`config.mk`:
```
export PLATFORM = ihp-sg13g2
export DESIGN_NAME = operand_scoreboard
export DESIGN_NICKNAME = d
export VERILOG_FILES = /design/src/rtl/operand_scoreboard_pkg.sv /design/src/rtl/operand_scoreboard_inflight_fifo.sv /design/src/rtl/operand_scoreboard.sv
export SDC_FILE = /design/constraint.sdc
export NUM_CORES = 1
export LEC_CHECK = 0
export ABC_CLOCK_PERIOD_IN_PS = 2400
export BUFFER_PORTS_ARGS = -buffer_cell sg13g2_buf_2
export CORE_MARGIN = 20
export CORE_UTILIZATION = 42
export CTS_BUF_LIST = sg13g2_buf_4 sg13g2_buf_8 sg13g2_buf_16
export CTS_CLUSTER_DIAMETER = 120
export CTS_CLUSTER_SIZE = 8
export DETAILED_ROUTE_END_ITERATION = 8
export PLACE_DENSITY = 0.73
export SLEW_MARGIN = 40
export SYNTH_ARGS = -nofsm -noshare
export SYNTH_HDL_FRONTEND = slang
export SYNTH_HIERARCHICAL = 1
export SYNTH_SLANG_ARGS = --single-unit
```
`constraint.sdc`:
```
create_clock -name clk -period 2.4 [get_ports clk]
set_input_delay 0.12 -clock clk [delete_from_list [all_inputs] [get_ports clk]]
set_output_delay 0.12 -clock clk [all_outputs]
set_load 0.02 [all_outputs]
```
`src/rtl/operand_scoreboard_pkg.sv`:
```
// Shared register-file constants for the TINY pipeline operand interlock.
// Also used by the operand fetch unit and the register write bank.
package operand_scoreboard_pkg;

  localparam int unsigned NUM_REGS = 16;
  localparam int unsigned ADDR_W   = 4;
  localparam int unsigned RA_REG   = 15;
  localparam int unsigned DEPTH    = 4;
  localparam int unsigned PTR_W    = 2;
  localparam int unsigned CNT_W    = 3;

  function automatic logic [NUM_REGS-1:0] regOnehot(input logic [ADDR_W-1:0] addr);
    logic [NUM_REGS-1:0] vec;
    vec       = '0;
    vec[addr] = 1'b1;
    return vec;
  endfunction

endpackage

```
`src/rtl/operand_scoreboard_inflight_fifo.sv`:
```
// In-order FIFO of destination registers for in-flight writers.
// Same-edge order of effect: pop head, then trim youngest on flush, then push.
module operand_scoreboard_inflight_fifo
  import operand_scoreboard_pkg::*;
(
  input  logic                    clk,
  input  logic                    rst,
  input  logic                    push,
  input  logic [ADDR_W-1:0]       pushDst,
  input  logic                    pop,
  input  logic                    flush,
  input  logic [2:0]              flushCount,
  output logic [DEPTH-1:0]        validVec,
  output logic [DEPTH*ADDR_W-1:0] dstVec,
  output logic [ADDR_W-1:0]       headDst,
  output logic [CNT_W-1:0]        count,
  output logic                    full,
  output logic                    empty
);

  logic [DEPTH-1:0]  validQ, validD;
  logic [ADDR_W-1:0] dstQ [DEPTH];
  logic [ADDR_W-1:0] dstD [DEPTH];
  logic [PTR_W-1:0]  headQ, headD, tailQ, tailD;
  logic [CNT_W-1:0]  countQ, countD;
  logic [CNT_W-1:0]  cntAfterPop, trim;

  always_comb begin
    validD      = validQ;
    dstD        = dstQ;
    headD       = headQ;
    tailD       = tailQ;
    countD      = countQ;
    cntAfterPop = countQ;
    trim        = '0;

    if (pop && countQ != '0) begin
      validD[headQ] = 1'b0;
      headD         = headQ + PTR_W'(1);
      countD        = countQ - CNT_W'(1);
    end
    cntAfterPop = countD;

    if (flush) begin
      trim = (flushCount < cntAfterPop) ? flushCount : cntAfterPop;
    end
    for (int i = 0; i < DEPTH; i++) begin
      if (CNT_W'(i) < trim) begin
        validD[tailQ - PTR_W'(i + 1)] = 1'b0;
      end
    end
    // A full trim (trim == DEPTH) wraps the tail back onto itself.
    tailD  = tailQ - trim[PTR_W-1:0];
    countD = countD - trim;

    if (push && !flush && countD != CNT_W'(DEPTH)) begin
      validD[tailD] = 1'b1;
      dstD[tailD]   = pushDst;
      tailD         = tailD + PTR_W'(1);
      countD        = countD + CNT_W'(1);
    end
  end

  always_ff @(posedge clk or posedge rst) begin
    if (rst) begin
      validQ <= '0;
      headQ  <= '0;
      tailQ  <= '0;
      countQ <= '0;
      for (int i = 0; i < DEPTH; i++) begin
        dstQ[i] <= '0;
      end
    end else begin
      validQ <= validD;
      headQ  <= headD;
      tailQ  <= tailD;
      countQ <= countD;
      dstQ   <= dstD;
    end
  end

  always_comb begin
    dstVec = '0;
    for (int i = 0; i < DEPTH; i++) begin
      dstVec[i*ADDR_W +: ADDR_W] = dstQ[i];
    end
  end

  assign validVec = validQ;
  assign headDst  = dstQ[headQ];
  assign count    = countQ;
  assign full     = (countQ == CNT_W'(DEPTH));
  assign empty    = (countQ == '0);

endmodule

```
`src/rtl/operand_scoreboard.sv`:
```
// RAW interlock between operand fetch and write-back: tracks pending register writes,
// stalls dependent issue until the producer retires, and trims younger writers on flush.
module operand_scoreboard
  import operand_scoreboard_pkg::*;
(
  input  logic                clk,
  input  logic                rst,
  input  logic                issueValid,
  input  logic [ADDR_W-1:0]   issueSr1Addr,
  input  logic [ADDR_W-1:0]   issueSr2Addr,
  input  logic                issueUsesSr1,
  input  logic                issueUsesSr2,
  input  logic                issueIsWb,
  input  logic                issueIsCall,
  input  logic [ADDR_W-1:0]   issueRd,
  input  logic                wbValid,
  input  logic [ADDR_W-1:0]   wbAddr,
  input  logic                flush,
  input  logic [2:0]          flushCount,
  output logic                stall,
  output logic                issueFire,
  output logic [NUM_REGS-1:0] busyMask,
  output logic [2:0]          count,
  output logic                full,
  output logic                empty,
  output logic                wbError
);

  logic [DEPTH-1:0]        validVec;
  logic [DEPTH*ADDR_W-1:0] dstVec;
  logic [ADDR_W-1:0]       headDst;
  logic [ADDR_W-1:0]       pushDst;
  logic                    pushEn;
  logic                    wbErrorQ;

  assign pushDst = issueIsCall ? ADDR_W'(RA_REG) : issueRd;
  assign pushEn  = issueFire & issueIsWb;

  operand_scoreboard_inflight_fifo uFifo (
    .clk        (clk),
    .rst        (rst),
    .push       (pushEn),
    .pushDst    (pushDst),
    .pop        (wbValid),
    .flush      (flush),
    .flushCount (flushCount),
    .validVec   (validVec),
    .dstVec     (dstVec),
    .headDst    (headDst),
    .count      (count),
    .full       (full),
    .empty      (empty)
  );

  // Busy comes from registered entries only, so the write-back cycle still reads busy.
  always_comb begin
    busyMask = '0;
    for (int i = 0; i < DEPTH; i++) begin
      if (validVec[i]) begin
        busyMask = busyMask | regOnehot(dstVec[i*ADDR_W +: ADDR_W]);
      end
    end
  end

  // Full stalls even when write-back pops this cycle.
  assign stall = issueValid & (full
                               | (issueUsesSr1 & busyMask[issueSr1Addr])
                               | (issueUsesSr2 & busyMask[issueSr2Addr]));
  assign issueFire = issueValid & ~stall & ~flush;

  always_ff @(posedge clk or posedge rst) begin
    if (rst) begin
      wbErrorQ <= 1'b0;
    end else if (wbValid && (empty || wbAddr != headDst)) begin
      wbErrorQ <= 1'b1;
    end
  end

  assign wbError = wbErrorQ;

endmodule
```
==> qor_table.md, run 1 <==
| Item | This run |
| --- | --- |
| Result of the run | finished clean |
| Count of fill cells added during filler insertion | 701 |
| Total Power | 2.45 mW |
| Data arrival time at the worst-slack endpoint | 2.38 ns |
| Final setup vio count | 0 |
| Average cell area after synthesis | 14.3 um2 |
| Top flip-flop cell by instance count after synthesis | dfrbpq_1 |
| Period utilisation layout | 0.956 |
| Initial Utilization | 0.433 |
| Via count of the first global-routing pass | 2742 |
| Total half-perimeter wirelength after legalization and detailed placement | 9350 um |
| Area growth from synthesis to layout | 12.6% |
| NumNets Final | 451 |
| Number of DRC violations after detailed routing | 0 |
| Post-synth design cell area | 4950 um2 |
| Tap cells | 0 |
| Die W | 149 um |
| Via/cell ratio | 6.51 |
| Residual overflow from global routing | 0 |
| Number of nets with antenna violations after detailed routing | 0 |
| Net Count, Synth | 375 |
| Library cells used by synthesis | 37 |
| Kind of cell adding the most delay to the critical path | simple AND/OR/NAND/NOR gates |
| CTS sink cnt | 28 |
| Ordered list of cells on the worst path | nand2b_1, nor3_1, nor4_2, a221oi_1, a21o_2, a221oi_1, and4_1, nand2_2, nor2_1, o21ai_1, nor2_2, mux2_1 |
| Register bit total from synthesis | 28 |
| Fin Clk Skew | 0.00355 ns |
| Setup repair after global routing missed its margin | no |
| Number of diodes added for antenna fixing | 0 |
| Clock latency reported for the late side of the worst-skew pair | 0.20 ns |
| Hold buffers post-CTS | 0 |
| Cell Pwr Density | 439 nW/um2 |
| Slew Viols, Final | 0 |
| Number of H-tree levels | 2 |
| Full die area | 22100 um2 |
| Placed cell count | 408 |
| Total of warnings raised by yosys | 4 |
| CTS buffer count | 5 |
| Max_cap viols | 0 |
| TritonCTS clock tree | done |
| Post-detailed-route wirelength per cell | 27.1 um |
| Chip Height | 149 um |
| Peak VDD IR | 11.7 mV |
| Final critical-path required period | 2.29 ns |
| Max-fanout violation count | 0 |
| Type of element capturing the critical path | flop |
| Slew @ Worst Pin | 0.361 ns |
| F_max | 0.436 GHz |
| Total global routing track utilization | 0.0683 |
| Buffers on Ports | 51 |
| Total I/O pin count | 52 |
| Number of vias after detailed routing | 2742 |
| Wire length of the first global-routing pass | 17300 um |
| Pin count of the biggest net entering global routing | 9 |
| WS Path Type | flop to flop |
| Pre-Repair DR Iteration Count | 4 |
| CP dominant cell by count | a221oi_1 |
| First-iteration detailed-routing DRC count | 200 |
| Buffer depth of the longest clock path | 2 |
| Critical Path Fanout Max | 7 |
| Setup crit start kind | flop |
| Layout cell share with drive strength beyond 1 | 0.200 |
| Final Instance Count excl. Fillers | 421 |
| Number of buffer and inverter instances along the worst setup path | 0 |
| Clock transition at path regs | 0.05 ns |
| Type of the worst min-delay path | primary input to asynchronous set/reset pin |
| Final estimated routing congestion in global placement | 0.513 |
| Root Buffer Master | buf_4 |
| Antenna violations before repair | 0 |
| Number of hold violations in the final report | 0 |
| Worst slew margin relative to its limit | 0.856 |
| Area of the core | 11400 um2 |
| Required arrival time at the worst endpoint | 2.48 ns |
| Total Routed Length | 11400 um |
| Leakage power total | 391 nW |
| Setup Total Neg Slack | 0 ns |
| Standard-cell rows | 28 |
| Count of mapped cells out of synthesis | 347 |
| Crit path max-delay cell type | dfrbpq_1 |
| Leading cell type in the layout, fill and taps excluded | nor2_1 |
| Maximum single-stage delay on the critical path | 0.26 ns |
| Sequential element share of the synthesized area | 0.277 |
| Most frequent cells in the layout | nor2_1, buf_2, nand2b_1, dfrbpq_1, inv_1 |
flip-flops by register name, summed over array words and instances (netlist names):
register	flops
wbError	1
uFifo/dstVec	16
uFifo/validVec	4
uFifo/headQ	2
uFifo/count	3
uFifo/tailQ	2
final cells by class:
type | count | area (um2) | area share
clock buffer | 5 | 72.6 | 0.0130
inverter | 26 | 142 | 0.0254
multi-input combinational | 285 | 3330 | 0.598
sequential | 28 | 1370 | 0.246
timing repair buffer | 77 | 653 | 0.117
synth_stat cells (2+ instances only):
cell type / number / area (um2)
nand4_1: 5 / 54.4
inv_1: 26 / 142
and4_1: 2 / 29.0
a21oi_1: 9 / 81.6
nor3_1: 16 / 145
nor4_1: 6 / 65.3
nor2_2: 4 / 43.5
nand3b_1: 12 / 152
nor2b_1: 11 / 99.8
nor4_2: 12 / 261
or2_1: 6 / 54.4
or3_1: 2 / 25.4
nand2b_1: 28 / 254
dfrbpq_1: 28 / 1370
or4_2: 2 / 32.7
mux2_1: 20 / 363
nor2_1: 53 / 385
a21o_1: 7 / 88.9
nand2b_2: 2 / 29.0
and3_1: 4 / 50.8
nand2_1: 19 / 138
nand3_1: 8 / 72.6
buf_1: 5 / 36.3
o21ai_1: 20 / 181
a22oi_1: 6 / 65.1
a221oi_1: 4 / 58.1
mux4_1: 9 / 343
and2_1: 3 / 27.2
xnor2_1: 10 / 145
worst reg2reg max path: stages, from the launching register on:
cell and delay (ns):
dfrbpq_1 0.26, nand2b_1 0.15, nor3_1 0.08, nor4_2 0.22
a221oi_1 0.13, a21o_2 0.16, a221oi_1 0.22, and4_1 0.23
nand2_2 0.13, nor2_1 0.09, o21ai_1 0.13, nor2_2 0.19
mux2_1 0.20
cells by family (layout without fill, tap and decap cells):
kind of cell           Yosys count  in the layout  share of synthesized area
flip-flops                      28             28                      0.277
AND/OR/NAND/NOR                197            197                      0.392
AO/OA/AOI/OAI                   47             47                     0.0989
multiplexers                    30             30                      0.147
buffers and inverters           34            108                     0.0528
XOR/XNOR                        11             11                     0.0322
power by group:
group          internal (mW)  switching (mW)  total [mW]
Clock                 0.0773          0.0996       0.177
Sequential             0.895           0.205        1.10
Combinational          0.583           0.588        1.17
what timing repair did:
action                     4_1_cts  5_1_grt
resized for setup                0        4
setup buffers                    0        8
setup endpoints to repair        0       17
worst paths after layout:
| path | startpoint | slack [ns] | depth (start not counted) | endpoint |
|---|---|---|---|---|
| setup reg to reg | uFifo/dstVec[5]$_DFFE_PP0P_ | 0.11 | 12 | uFifo/dstVec[15]$_DFFE_PP0P_ |
| hold reg to reg | wbError$_DFFE_PP0P_ | 0.29 | 1 | wbError$_DFFE_PP0P_ |
| min in group clk | wbValid | 0.19 | 2 | wbError$_DFFE_PP0P_ |
| max in group asynchronous | rst | 1.53 | 5 | uFifo/dstVec[10]$_DFFE_PP0P_ |
| setup / recovery | uFifo/dstVec[5]$_DFFE_PP0P_ | 0.11 | 12 | uFifo/dstVec[15]$_DFFE_PP0P_ |
| hold / removal | rst | 0.13 | 2 | wbError$_DFFE_PP0P_ |
per-stage QoR:
step	util	worst slack [ns]	hold slack, ns	instance area, um2
4_1_cts	0.481	0.0776	0.129	5500
3_5_place_dp	0.475	0.0956	0.283	5430
5_1_grt	0.488	0.00970	0.122	5580
3_3_place_gp	0.475	0.186	0.287	5430
2_1_floorplan	-	0.315	0.245	4950
6_report	0.488	0.106	0.133	5580
routing by layer:
| metal | up-vias | global-route usage | wire [um] |
|---|---|---|---|
| Metal3 | 54 | 0.120 | 5640 |
| Metal1 | 1403 | - | - |
| Metal2 | 1285 | 0.158 | 5530 |
| Metal4 | 0 | 0 | 256 |
| Metal5 | - | 0 | 0 |
No activity file was read; power rests on OpenSTA's default activity.
==> run 2, diff against run 1 <==
--- a/config.mk
+++ b/config.mk
@@ -13,7 +13,7 @@
 export CTS_CLUSTER_DIAMETER = 120
 export CTS_CLUSTER_SIZE = 8
 export DETAILED_ROUTE_END_ITERATION = 8
-export PLACE_DENSITY = 0.73
+export PLACE_DENSITY = 0.66
 export SLEW_MARGIN = 40
 export SYNTH_ARGS = -nofsm -noshare
 export SYNTH_HDL_FRONTEND = slang
==> qor_table.md, run 2 (synthesis results as in run 1) <==
| Item | This run | Delta |
| --- | --- | --- |
| Placed instance area | 5410 um2 | was 5430 um2 |
| Setup Total Neg Slack | 0 ns | unchanged |
| Die W | 149 um | unchanged |
| Wire length of the first global-routing pass | 17700 um | was 17300 um |
| Most frequent cells in the layout | nor2_1, buf_2, inv_1, nand2b_1, buf_1 | was nor2_1, buf_2, nand2b_1, dfrbpq_1, inv_1 |
| Initial Utilization | 0.433 | unchanged |
| Total Power | 2.48 mW | was 2.45 mW |
| Count of fill cells added during filler insertion | 710 | was 701 |
| Buffer depth of the longest clock path | 2 | unchanged |
| WS Path Type | flop to flop | unchanged |
| Internal Power | 1.57 mW | was 1.56 mW |
| Fin Clk Skew | 0.00154 ns | was 0.00355 ns |
| Slew Viols, Final | 0 | unchanged |
| Total Routed Length | 11800 um | was 11400 um |
| CTS buffer count | 5 | unchanged |
| Pin count of the biggest net entering global routing | 9 | unchanged |
| Clock transition at path regs | 0.05 ns | about the same |
| NumNets Final | 451 | unchanged |
| WL Metal2 | 6150 um | was 5530 um |
| Max-fanout violation count | 0 | unchanged |
| Final estimated routing congestion in global placement | 0.493 | was 0.513 |
| F_max | 0.440 GHz | was 0.436 GHz |
| Via/cell ratio | 6.74 | was 6.51 |
| Area of the core | 11400 um2 | unchanged |
| Leading cell type in the layout, fill and taps excluded | nor2_1 | unchanged |
| Root Buffer Master | buf_4 | unchanged |
| Total global routing track utilization | 0.0703 | was 0.0683 |
| R2R Setup Slk | 0.13 ns | was 0.11 ns |
| Number of nets with antenna violations after detailed routing | 0 | unchanged |
| Result of the run | finished clean | unchanged |
| Chip Height | 149 um | unchanged |
| Data arrival time at the worst-slack endpoint | 2.36 ns | was 2.38 ns |
| Max FFs per register | 16 | unchanged |
| Worst reg2reg path depth | 11 | was 12 |
| Setup crit start kind | flop | unchanged |
| Tap cells | 0 | unchanged |
| Area growth from synthesis to layout | 13.1% | was 12.6% |
| Combinational fraction of design power | 0.484 | was 0.478 |
| Period utilisation layout | 0.947 | was 0.956 |
| Via count of the first global-routing pass | 2783 | was 2742 |
| Standard-cell rows | 28 | unchanged |
| Sequential share of power | 0.446 | was 0.449 |
| Net switching component of the power | 0.900 mW | was 0.892 mW |
| Final setup vio count | 0 | unchanged |
| Pre-Repair DR Iteration Count | 4 | unchanged |
| Number of H-tree levels | 2 | unchanged |
| Type of the worst min-delay path | primary input to asynchronous set/reset pin | unchanged |
| Slew @ Worst Pin | 0.350 ns | was 0.361 ns |
| Hold buffers post-CTS | 0 | unchanged |
| Peak VDD IR | 3.73 mV | was 11.7 mV |
| Total I/O pin count | 52 | unchanged |
| Sw Ratio | 0.364 | was 0.365 |
| Proportion of power drawn by the clock network | 0.069 | was 0.072 |
| Number of DRC violations after detailed routing | 0 | unchanged |
| Layout cell share with drive strength beyond 1 | 0.211 | was 0.200 |
| Max_cap viols | 0 | unchanged |
| Clock latency reported for the late side of the worst-skew pair | 0.19 ns | was 0.20 ns |
| Residual overflow from global routing | 0 | unchanged |
| Number of hold violations in the final report | 0 | unchanged |
| Leakage power total | 385 nW | was 391 nW |
| Metal4 wire length | 531 um | was 256 um |
| Worst slew margin relative to its limit | 0.860 | was 0.856 |
| Number of vias after detailed routing | 2837 | was 2742 |
| Beginning of the worst register-to-register path | uFifo/dstVec[15]$_DFFE_PP0P_ | was uFifo/dstVec[5]$_DFFE_PP0P_ |
| First-iteration detailed-routing DRC count | 285 | was 200 |
| Total half-perimeter wirelength after legalization and detailed placement | 9550 um | was 9350 um |
| Post-detailed-route wirelength per cell | 28.0 um | was 27.1 um |
| Number of diodes added for antenna fixing | 0 | unchanged |
| Type of element capturing the critical path | flop | unchanged |
| Full die area | 22100 um2 | unchanged |
| CTS sink cnt | 28 | unchanged |
| Sum of Metal3 wire segment lengths after detailed routing | 5100 um | was 5640 um |
| Critical Path Fanout Max | 7 | unchanged |
| Cell Pwr Density | 442 nW/um2 | was 439 nW/um2 |
| TritonCTS clock tree | done | unchanged |
| Final critical-path required period | 2.27 ns | was 2.29 ns |
| Antenna violations before repair | 0 | unchanged |
| Required arrival time at the worst endpoint | 2.48 ns | about the same |
| Buffers on Ports | 51 | unchanged |
| Final design area excluding fillers | 5600 um2 | was 5580 um2 |
| Destination of the worst register-to-register timing path | uFifo/dstVec[15]$_DFFE_PP0P_ | unchanged |
-- run 2: cell types whose count changed in the layout (fill, tap and decap cells not counted) --
cell	before	now
nor4_1	5	4
dfrbpq_2	1	4
nand2b_2	3	4
nand2b_1	27	26
nand2_2	1	2
dfrbpq_1	27	24
buf_2	52	51
nand2_1	19	18
buf_1	25	26
nor4_2	13	14
-- run 2: worst max path at each step --
stage                                      start                      endpoint  slack (ns)
floorplan            uFifo/dstVec[0]$_DFFE_PP0P_  uFifo/dstVec[12]$_DFFE_PP0P_        0.31
global placement    uFifo/dstVec[14]$_DFFE_PP0P_   uFifo/dstVec[7]$_DFFE_PP0P_        0.18
detailed placement   uFifo/dstVec[6]$_DFFE_PP0P_  uFifo/dstVec[15]$_DFFE_PP0P_        0.14
CTS                  uFifo/dstVec[6]$_DFFE_PP0P_  uFifo/dstVec[15]$_DFFE_PP0P_        0.11
global route         uFifo/dstVec[3]$_DFFE_PP0P_  uFifo/dstVec[15]$_DFFE_PP0P_       -0.03
finish              uFifo/dstVec[15]$_DFFE_PP0P_  uFifo/dstVec[15]$_DFFE_PP0P_        0.13
-- run 2: metal layers --
metal,global-route usage,vias up,part of all wire
Metal5,0,-,0
Metal1,-,1403,-
Metal4,0.000851,0,0.045
Metal3,0.105,100,0.43
Metal2,0.186,1334,0.52
-- run 2: what timing repair did --
item                                    4_1_cts  5_1_grt
endpoints found under the setup margin        0       13
setup buffers                                 0       10
gates resized for setup                       0        9
endpoints found under the hold margin         0        0
-- run 2: layout make-up --
class,instances,area (um2),area share
timing repair buffer,77,651,0.116
multi-input combinational,285,3350,0.599
sequential,28,1380,0.246
inverter,26,142,0.0253
clock buffer,5,72.6,0.0130
-- run 2: worst max-delay path, cell delays in order (launching register included) --
cell and delay [ns]:
dfrbpq_1 0.28, nor2_1 0.11, nor2b_1 0.09, or4_2 0.27, mux4_1 0.21, a221oi_1 0.21
and4_1 0.23, nand2_2 0.13, nor2_1 0.08, o21ai_1 0.15, nor2_2 0.20, mux2_1 0.20
-- run 2: power groups by stage --
stage	logic (mW)	clock network (mW)	registers [mW]
finish	1.20	0.172	1.10
floorplan	0.878	0	1.02
global route	1.29	0.188	1.13
global placement	1.16	0	1.09
detailed placement	1.15	0	1.10
CTS	1.16	0.176	1.09
-- run 2: metrics by stage --
stage	hold slack [ns]	cells	setup slack [ns]	utilization
3_3_place_gp	0.273	406	0.179	0.473
2_1_floorplan	0.245	347	0.315	-
4_1_cts	0.118	411	0.108	0.480
6_report	0.124	421	0.127	0.490
3_5_place_dp	0.286	406	0.137	0.473
5_1_grt	0.117	421	-0.0267	0.490
